## src/rtl/reg_trace_match_bank.sv

```systemverilog
// Trace match rule bank: staged pattern/mask/enable registers with an atomic
// commit into the active copies, plus a saturating hit counter per rule.
//
// state     | meaning
// ----------+---------------------------------------------------------------
// S_IDLE    | no commit outstanding
// S_PENDING | commit requested, waiting for matcher idle or for the timeout
// S_APPLY   | staging copied to active at the end of this cycle
module reg_trace_match_bank #(
  parameter int         pBYTECNT_SIZE   = 7,
  parameter int         pBUFFER_SIZE    = 64,
  parameter int         pMATCH_RULES    = 8,
  parameter int         pCOUNT_WIDTH    = 16,
  parameter int         pCOMMIT_TIMEOUT = 255,
  parameter logic [1:0] pSELECT         = 2'b01
) (
  input  logic                                 usb_clk,
  input  logic                                 reset_n,
  input  logic [7:0]                           reg_address,
  input  logic [pBYTECNT_SIZE-1:0]             reg_bytecnt,
  output logic [7:0]                           read_data,
  input  logic [7:0]                           write_data,
  input  logic                                 reg_read,
  input  logic                                 reg_write,
  input  logic                                 reg_addrvalid,
  output logic                                 selected,
  input  logic [pMATCH_RULES-1:0]              I_match_hit,
  input  logic                                 I_matcher_idle,
  output logic [pMATCH_RULES*pBUFFER_SIZE-1:0] O_pattern,
  output logic [pMATCH_RULES*pBUFFER_SIZE-1:0] O_mask,
  output logic [pMATCH_RULES-1:0]              O_pattern_enable,
  output logic                                 O_commit_pulse
);

  localparam int BYTES  = pBUFFER_SIZE / 8;
  localparam int CBYTES = pCOUNT_WIDTH / 8;
  localparam int RW     = (pMATCH_RULES > 1) ? $clog2(pMATCH_RULES) : 1;
  localparam int BW     = (BYTES > 1) ? $clog2(BYTES) : 1;
  localparam logic [15:0] TIMEOUT_LAST = 16'(pCOMMIT_TIMEOUT - 1);

  localparam logic [5:0] A_NAME     = 6'h00;
  localparam logic [5:0] A_REV      = 6'h01;
  localparam logic [5:0] A_NUM      = 6'h02;
  localparam logic [5:0] A_SEL      = 6'h03;
  localparam logic [5:0] A_PATTERN  = 6'h04;
  localparam logic [5:0] A_MASK     = 6'h05;
  localparam logic [5:0] A_ENABLE   = 6'h06;
  localparam logic [5:0] A_COMMIT   = 6'h07;
  localparam logic [5:0] A_STATUS   = 6'h08;
  localparam logic [5:0] A_HITCOUNT = 6'h09;
  localparam logic [5:0] A_HITCLEAR = 6'h0A;

  localparam logic [7:0] NAME_CHARS [8] = '{"M", "t", "c", "h", "B", "a", "n", "k"};

  typedef enum logic [1:0] {S_IDLE, S_PENDING, S_APPLY} state_t;

  state_t state, state_next;
  logic [15:0] timer, timer_next;
  logic        set_forced, forced, apply;

  logic [7:0]              sel;
  logic [7:0]              stg_pat [pMATCH_RULES][BYTES];
  logic [7:0]              act_pat [pMATCH_RULES][BYTES];
  logic [7:0]              stg_msk [pMATCH_RULES][BYTES];
  logic [7:0]              act_msk [pMATCH_RULES][BYTES];
  logic [pMATCH_RULES-1:0] stg_en, act_en;
  logic [pCOUNT_WIDTH-1:0] hit_cnt [pMATCH_RULES];
  logic [pCOUNT_WIDTH-1:0] snapshot;

  logic [5:0]    addr;
  logic          wr_en, rd_en, rule_ok, byte_ok;
  logic [RW-1:0] rule_idx;
  logic [BW-1:0] byte_idx;
  logic [31:0]   en32, snap32;
  logic [7:0]    rd_mux;

  assign selected = reg_addrvalid & (reg_address[7:6] == pSELECT);
  assign addr     = reg_address[5:0];
  assign wr_en    = selected & reg_write;
  assign rd_en    = selected & reg_read;
  assign rule_idx = sel[RW-1:0];
  assign byte_idx = reg_bytecnt[BW-1:0];
  assign rule_ok  = (32'(sel[6:0]) < pMATCH_RULES);
  assign byte_ok  = (32'(reg_bytecnt) < BYTES);
  assign apply    = (state == S_APPLY);

  // Commit FSM state, timeout timer, sticky forced flag and the commit pulse
  always_ff @(posedge usb_clk or negedge reset_n) begin
    if (!reset_n) begin
      state          <= S_IDLE;
      timer          <= '0;
      forced         <= 1'b0;
      O_commit_pulse <= 1'b0;
    end else begin
      state          <= state_next;
      timer          <= timer_next;
      O_commit_pulse <= apply;
      if (set_forced)
        forced <= 1'b1;
      else if (wr_en && addr == A_STATUS)
        forced <= 1'b0;
    end
  end

  // Commit FSM next state; a COMMIT outside IDLE is dropped
  always_comb begin
    state_next = state;
    timer_next = timer;
    set_forced = 1'b0;
    case (state)
      S_IDLE: begin
        if (wr_en && addr == A_COMMIT) begin
          state_next = S_PENDING;
          timer_next = '0;
        end
      end
      S_PENDING: begin
        if (I_matcher_idle) begin
          state_next = S_APPLY;
        end else if (timer == TIMEOUT_LAST) begin
          state_next = S_APPLY;
          set_forced = 1'b1;
        end else begin
          timer_next = timer + 16'd1;
        end
      end
      S_APPLY: state_next = S_IDLE;
      default: state_next = S_IDLE;
    endcase
  end

  // Staging writes and the atomic copy; APPLY takes the pre-write staging value
  always_ff @(posedge usb_clk or negedge reset_n) begin
    if (!reset_n) begin
      sel    <= '0;
      stg_en <= '0;
      act_en <= '0;
      for (int r = 0; r < pMATCH_RULES; r++) begin
        for (int b = 0; b < BYTES; b++) begin
          stg_pat[r][b] <= 8'h00;
          act_pat[r][b] <= 8'h00;
          stg_msk[r][b] <= 8'hFF;
          act_msk[r][b] <= 8'hFF;
        end
      end
    end else begin
      if (apply) begin
        act_pat <= stg_pat;
        act_msk <= stg_msk;
        act_en  <= stg_en;
      end
      if (wr_en) begin
        case (addr)
          A_SEL:     sel <= write_data;
          A_PATTERN: if (rule_ok && byte_ok) stg_pat[rule_idx][byte_idx] <= write_data;
          A_MASK:    if (rule_ok && byte_ok) stg_msk[rule_idx][byte_idx] <= write_data;
          A_ENABLE: begin
            for (int r = 0; r < pMATCH_RULES; r++)
              if (32'(reg_bytecnt) == (r >> 3)) stg_en[r] <= write_data[r[2:0]];
          end
          default: ;
        endcase
      end
    end
  end

  // Saturating hit counters; a clear beats a coincident hit
  always_ff @(posedge usb_clk or negedge reset_n) begin
    if (!reset_n) begin
      snapshot <= '0;
      for (int r = 0; r < pMATCH_RULES; r++) hit_cnt[r] <= '0;
    end else begin
      for (int r = 0; r < pMATCH_RULES; r++) begin
        if (wr_en && addr == A_HITCLEAR && rule_ok && rule_idx == RW'(r))
          hit_cnt[r] <= '0;
        else if (I_match_hit[r] && hit_cnt[r] != '1)
          hit_cnt[r] <= hit_cnt[r] + pCOUNT_WIDTH'(1);
      end
      if (rd_en && addr == A_HITCOUNT && rule_ok && reg_bytecnt == '0)
        snapshot <= hit_cnt[rule_idx];
    end
  end

  // Combinational read mux; SEL[7] picks the active view of rule registers
  always_comb begin
    rd_mux = 8'h00;
    en32   = 32'(sel[7] ? act_en : stg_en);
    snap32 = 32'(snapshot);
    case (addr)
      A_NAME:    if (32'(reg_bytecnt) < 8) rd_mux = NAME_CHARS[reg_bytecnt[2:0]];
      A_REV:     rd_mux = 8'h02;
      A_NUM:     rd_mux = 8'(pMATCH_RULES);
      A_SEL:     rd_mux = sel;
      A_PATTERN: if (rule_ok && byte_ok)
                   rd_mux = sel[7] ? act_pat[rule_idx][byte_idx] : stg_pat[rule_idx][byte_idx];
      A_MASK:    if (rule_ok && byte_ok)
                   rd_mux = sel[7] ? act_msk[rule_idx][byte_idx] : stg_msk[rule_idx][byte_idx];
      A_ENABLE:  if (32'(reg_bytecnt) < 4) rd_mux = en32[{reg_bytecnt[1:0], 3'b000} +: 8];
      A_STATUS:  rd_mux = {6'b0, forced, state == S_PENDING};
      A_HITCOUNT: begin
        if (rule_ok) begin
          if (reg_bytecnt == '0)
            rd_mux = hit_cnt[rule_idx][7:0];
          else if (32'(reg_bytecnt) < CBYTES)
            rd_mux = snap32[{reg_bytecnt[1:0], 3'b000} +: 8];
        end
      end
      default: rd_mux = 8'h00;
    endcase
  end

  // Registered read data, zero when no read is in progress
  always_ff @(posedge usb_clk or negedge reset_n) begin
    if (!reset_n) read_data <= 8'h00;
    else          read_data <= rd_en ? rd_mux : 8'h00;
  end

  for (genvar r = 0; r < pMATCH_RULES; r++) begin : g_rule
    for (genvar b = 0; b < BYTES; b++) begin : g_byte
      assign O_pattern[r*pBUFFER_SIZE + b*8 +: 8] = act_pat[r][b];
      assign O_mask[r*pBUFFER_SIZE + b*8 +: 8]    = act_msk[r][b];
    end
  end
  assign O_pattern_enable = act_en;

endmodule

```

## config.mk

```make
export PLATFORM = ihp-sg13g2
export DESIGN_NAME = reg_trace_match_bank
export DESIGN_NICKNAME = d
export VERILOG_FILES = /design/src/rtl/reg_trace_match_bank.sv
export SDC_FILE = /design/constraint.sdc
export NUM_CORES = 2
export LEC_CHECK = 0
export BUFFER_PORTS_ARGS = -buffer_cell sg13g2_buf_2
export CORE_ASPECT_RATIO = 1.5
export CORE_UTILIZATION = 40
export CTS_BUF_LIST = sg13g2_buf_16
export DETAILED_ROUTE_END_ITERATION = 7
export GPL_ROUTABILITY_DRIVEN = 0
export GPL_TIMING_DRIVEN = 0
export SETUP_SLACK_MARGIN = 0.2
export SYNTH_ARGS = -nofsm -noshare
export SYNTH_HDL_FRONTEND = slang
export SYNTH_SLANG_ARGS = --single-unit
```

## constraint.sdc

```tcl
create_clock -name usb_clk -period 2.9 [get_ports usb_clk]
set_input_delay 0.435 -clock usb_clk [delete_from_list [all_inputs] [get_ports usb_clk]]
set_output_delay 0.435 -clock usb_clk [all_outputs]
set_load 0.005 [all_outputs]
```

Yosys cells after proc, flatten, opt, wreduce, memory -nomap -nowiden:

Memory sizes are Yosys's and may differ from the RTL's.
Index checks and enable logic that the tools add are counted.

* memories kept: 1
* flip-flop bits (word level): 2244
* input port bits: 37
* memory bits (read-only): 64

Memory list
* (name not given): depth 8, width 8, rd ports 1, clocked after memory_dff 0, wr ports 0, RTL line 190 `A_NAME: if (32'(reg_bytecnt) < 8) rd_mux = NAME_CHARS[reg_bytecnt[2:0]];`

* equality and inequality tests: 33
* reductions and logical operators: 46
* muxes and demuxes: 76
* bitwise gates (word level): 5
* magnitude comparators: 8
* shifts and indexed selects: 2
* $add $sub $neg: 9

Operator list (number)
* $bwmux 512: 2
* $bmux 64 s3: 4
* $mux 64: 9
* $mux 16: 21
* $demux 64 s3: 1
* $mux 8: 22
* $add 16x1->16 const B: 9
* $ne 16x16->1 const B: 8
* $bmux 8 s3: 4
* $pmux 8 s9: 1
* $shiftx 32x6->8: 2
* $bmux 16 s3: 1
* $pmux 16 s2: 1
* $logic_and 1x1->1: 26
* $demux 8 s3: 1
* $eq 6x3->1 const B: 4
* $reduce_bool 2->1: 10
* $eq 6x4->1 const B: 3
* $eq 16x8->1 const B: 1
* $lt 7x4->1 const B: 2
* $eq 3x3->1 const B: 4
* $eq 6x2->1 const B: 2
* $reduce_and 3->1: 3
* $ge 4x4->1 const B: 2
* other kinds (21): 36

Logic depth before layout (Yosys ltp):

* word-level depth: 11
* gate-level depth with buffers: 15
* gate-level depth less buffers: 9

Worst setup path before layout:

Ideal clock, no wire load.

* path kind: input to register
* from: input port reg_address[2]
* to: register timer[13]
* arrival: 1.736 ns
* stages: 14
* path buffers: 5
* setup slack: 1.044 ns
* cell sequence: buf_8 nor2b_2 buf_8 nand3b_1 nor4_2 buf_8 or2_2 buf_8 nand4_1 buf_4 nor3_2 nand3_1 xor2_1 nor2_2

* cells in the longest elaborated chain, start to end: 4

Ends and longest elaborated chain
* start, declared: RTL line 19 `input logic [7:0] reg_address,`
* $eq 6x3->1: RTL line 112 `if (wr_en && addr == A_COMMIT) begin`
* $logic_and 1x1->1: RTL line 112
* $ne 2x2->1 (no source line)
* $reduce_and 4->1 (no source line)
* end signal, assigned: RTL line 96 `timer <= timer_next;`
* end, declared: RTL line 58 `logic [15:0] timer, timer_next;`

Every way passes these cells.
A chain may end at the register's enable or synchronous reset.

Worst setup path after layout:

* from: register sel[1]
* to: register read_data[4]

* cells in the longest elaborated chain, start to end: 11
* elaborated cells between the ends (all ways): 38
* those cells by class: 1 x order compare; 35 x mux; 1 x bitwise; 1 x reduce/logical

Ends and longest elaborated chain
* start, declared: RTL line 61 `logic [7:0] sel;`
* start signal, assigned: RTL line 154 `A_SEL: sel <= write_data;`
* $not 3->4 (implied by the code): RTL line 195, 197, 203
* $bmux 64 s3 (on tied branches): RTL line 197, 195
* $mux 64 (on tied branches) (2 in a row): RTL line 197, 195
* $bmux 8 s3 (on tied branches): RTL line 197, 195
* $mux 8 (on tied branches) (3 in a row): RTL line 197, 195
* $mux 8 (on tied branches): RTL line 196, 194
* $pmux 8 s9 (*): RTL line 189 `case (addr)`
* $mux 8 (*): RTL line 215 `else read_data <= rd_en ? rd_mux : 8'h00;`
* end signal, assigned: RTL line 215
* end, declared: RTL line 21 `output logic [7:0] read_data,`

Mark *: on every way between the ends. The rest lies on a longest branch, timed or not. The select of a mux whose other input is x is not followed.

==> impl_results.md <==
- Reg2Reg Depth: 15
- Top cell types by occurrence after synthesis: dfrbpq_1 (2236), o21ai_1 (1397), mux2_1 (1366), nand2_1 (1327), inv_1 (627)
- Final worst slack: -0.670 ns
- Clk slew on worst S/H paths: roughly 0.03 ns
- Status: complete, but fails checks
- Tap cells: 0
- Final net count: 12800
- Fraction of layout cells with a size suffix above 1: 19.5%
- Worst r2r src: sel[1]
- Crit-path max FO: 8
- Mapped Cells: 10100
- Combinational fraction of design power: 8.6%
- Post-Place Cell Area: around 210000 sq um
- Hold Vio Cnt, Final: 0
- Area Growth Syn to Fin: 23.3%
- CP arrival: just under 4 ns
- Final Slew Violations: 0
- DRT Pass-1 Iters: 8
- Worst VDD drop: ~14 mV
- Synth top area cells: dfrbpq_1 (56%), mux2_1 (13%), o21ai_1 (6.5%)
- Max Cap Violations: 0
- Yosys top cell area share: between 50% and 60%
- First-pass GRT wire length: around 1500000 um
- Period utilization: 123%
- Vias: 129000
- Total global routing overflow: 0
- Via density: 9.99
- Sequential power share: between 50% and 60%
- Final ANT Viol Nets: 0
- # IOs: roughly 1100
- Slew @ Worst Pin: around 1.2 ns
- Mean post-synth cell area: around 19 sq um
- Longest Clk Path Bufs: 4
- Synthesized area: around 200000 sq um
- Worst Min Path Start: I_match_hit[5]
- Antenna violations before repair: just under 60
- Worst setup EP type: flop
- Failing checks: design-rule violations, max-fanout violations, negative setup slack
- R2R Setup Slk: -0.67 ns
- DP Worst Slack: -3.41 ns
- Num CTS Buffers: approximately 350
- Max-fanout violation count: 21
- Pwr dens: 329 nW/um^2
- Setup TNS: -4.65 ns
- Fin area: 242000 sq um
- P_sw: approximately 16 mW
- Routed WL per cell: between 90 and 100 um
- Initial Util: 40.2%
- Clock latency at the later pin of the worst-skew pair: around 0.56 ns
- Final min period: 3.57 ns
- CTS sink cnt: around 2200
- Die H: approximately 890 um
- Tot Pwr: slightly below 80 mW
- Sw Ratio: 19.8%
- Die X: just over 600 um
- Final WL: 1230000 um
- Clk_skew: 0.0796 ns
- Clock network power share: 38.1%
- CP startpoint kind: flop
- Die area: between 500000 and 600000 sq um
- DR iter-0 viols: 31500
- Worst r2r dst: read_data[4]
- CTS root buffer: buf_16
- Post-Syn Nets: 10200
- Worst Path Required: 3.24 ns
- Largest net degree at the start of global routing: 9
- Worst hold path type: input pin to flop
- Internal power: 63.8 mW
- Global Route Usage Sum: ~28%
- DRC: between 600 and 700
- Maximum operating frequency: ~280 MHz
- Vias in the first global route: about 100k
- Synth area leader: dfrbpq_1
- RSZ-0062 raised after global routing: true
- Top-count cell post-synth: dfrbpq_1
- H-tree depth: 6
- # placed instances: ~12000
- CP Class: flop to flop
- Register area share after synthesis: roughly 56%
- Synth cell types: 38
- Seq cells post-synth: 2236
- Num rows: 226
- Yosys Warn Count: 1
- Max_slew headroom: 52.5%
- Core Util, Final: around 50%
- Sink of the worst hold path: hit_cnt[45]
- TritonCTS clock tree: built
- Leakage power: between 15000 and 20000 nW
- Setup-failing EPs final: 33
- Core area: roughly 500000 sq um
- Worst hold slack: roughly 0.18 ns
- Non-filler cells, final: ~13000
- I/O Buffers: ~1100
- Dpl hpwl: ~980000 um
- Dominant synthesized flop cell: dfrbpq_1
- Hold depth: 3
cells in the final DEF, fill, tap and decap left out, types with 16 or more instances in the layout:
master     Yosys  layout
a21o_1        37      36
a21oi_1      204     191
a21oi_2        3      16
a221oi_1     230     230
a22oi_1      439     439
and2_1        43      43
and3_1        18      18
and4_1        18      18
antennanp      0      89
buf_1        428    1299
buf_16         0     542
buf_2        159    1244
buf_4        400     405
buf_8         77     259
dfrbpq_1    2236    2235
inv_1        627     627
mux2_1      1366    1361
mux4_1        63      63
nand2_1     1327    1323
nand2b_1     148     148
nand3_1      142     142
nand4_1       80      80
nor2_1       389     387
nor2b_1       29      28
nor3_1        42      37
nor4_1        17      16
o21ai_1     1397    1397
or2_1         44      44
xnor2_1       55      55
xor2_1        71      71
worst max-delay path, cell delays in order (launching register included):
cell and delay, ns:
dfrbpq_1 0.19, buf_8 0.09, buf_8 0.07, nor2_2 0.10, buf_8 0.13, buf_8 0.11
buf_8 0.14, buf_16 0.12, buf_8 0.14, buf_16 0.11, a22oi_1 0.46, a221oi_1 0.72
nand3b_1 0.27, nand4_1 0.28, a21oi_1 0.16, a221oi_1 0.10
worst max-delay path by stage:
stage,startpoint,slack [ns],depth (start not counted),endpoint
CTS,sel[0],-0.14,16,read_data[4]
detailed placement,sel[1],-3.41,19,read_data[3]
floorplan,reg_address[2],1.04,14,timer[13]
global placement,reset_n,-26.73,1,O_pattern[109]
global route,sel[2],-0.20,17,read_data[6]
finish,sel[1],-0.67,15,read_data[4]
sequential cells by signal (all words and copies together), names as in the netlist:
| register | flops |
|---|---|
| timer | 16 |
| read_data | 8 |
| stg_msk | 512 |
| O_commit_pulse | 1 |
| O_mask | 512 |
| sel | 8 |
| stg_pat | 512 |
| stg_en | 8 |
| O_pattern | 512 |
| state | 2 |
| snapshot | 8 |
| hit_cnt | 128 |
| O_pattern_enable | 8 |
| forced | 1 |
kinds of logic (layout without fill, tap and decap cells):
family	count (synthesis)	in the layout	synth area share, %
mux	1429	1429	13.9
other cells	0	89	0
xor+xnor	126	126	0.933
buf+inv	1693	4379	7.96
flops	2236	2236	55.9
compound gates	2310	2310	11.8
simple gates	2349	2349	9.58
power by group through the flow:
stage                     registers, mW  logic [mW]  clock network, mW
after CTS                          42.4        5.93               29.4
after detailed placement           42.8        5.37                  0
after floorplan                    42.7        1.94                  0
final                              42.4        6.82               30.3
after global placement             46.3        4.62                  0
after global routing               42.4        6.25               30.5
cell type report:
type	instances	area, sq um
antenna	89	484
buffer	1064	14800
clock buffer	393	17800
clock inverter	1	10.9
fill	26700	246000
inverter	629	3430
multi-input combinational	6214	71100
sequential	2236	110000
timing repair buffer	2292	24600
routing by layer:
layer | GRT usage [%] | routed length, um | vias up | share of wire (%)
Metal1 | - | - | 42400 | -
Metal2 | 48.0 | 378000 | 59900 | 31
Metal3 | 38.3 | 433000 | 17600 | 35
Metal4 | 22.5 | 315000 | 9166 | 26
Metal5 | 4.52 | 108000 | - | 8.8
what timing repair did:
action / in CTS / in global routing
pin swaps: 150 / 74
endpoints found under the hold margin: 0 / 0
gates resized for setup: 1007 / 116
hold buffers: 0 / 0
setup endpoints to repair: 591 / 36
setup buffers: 116 / 43
No activity file was read; power rests on OpenSTA's default activity.
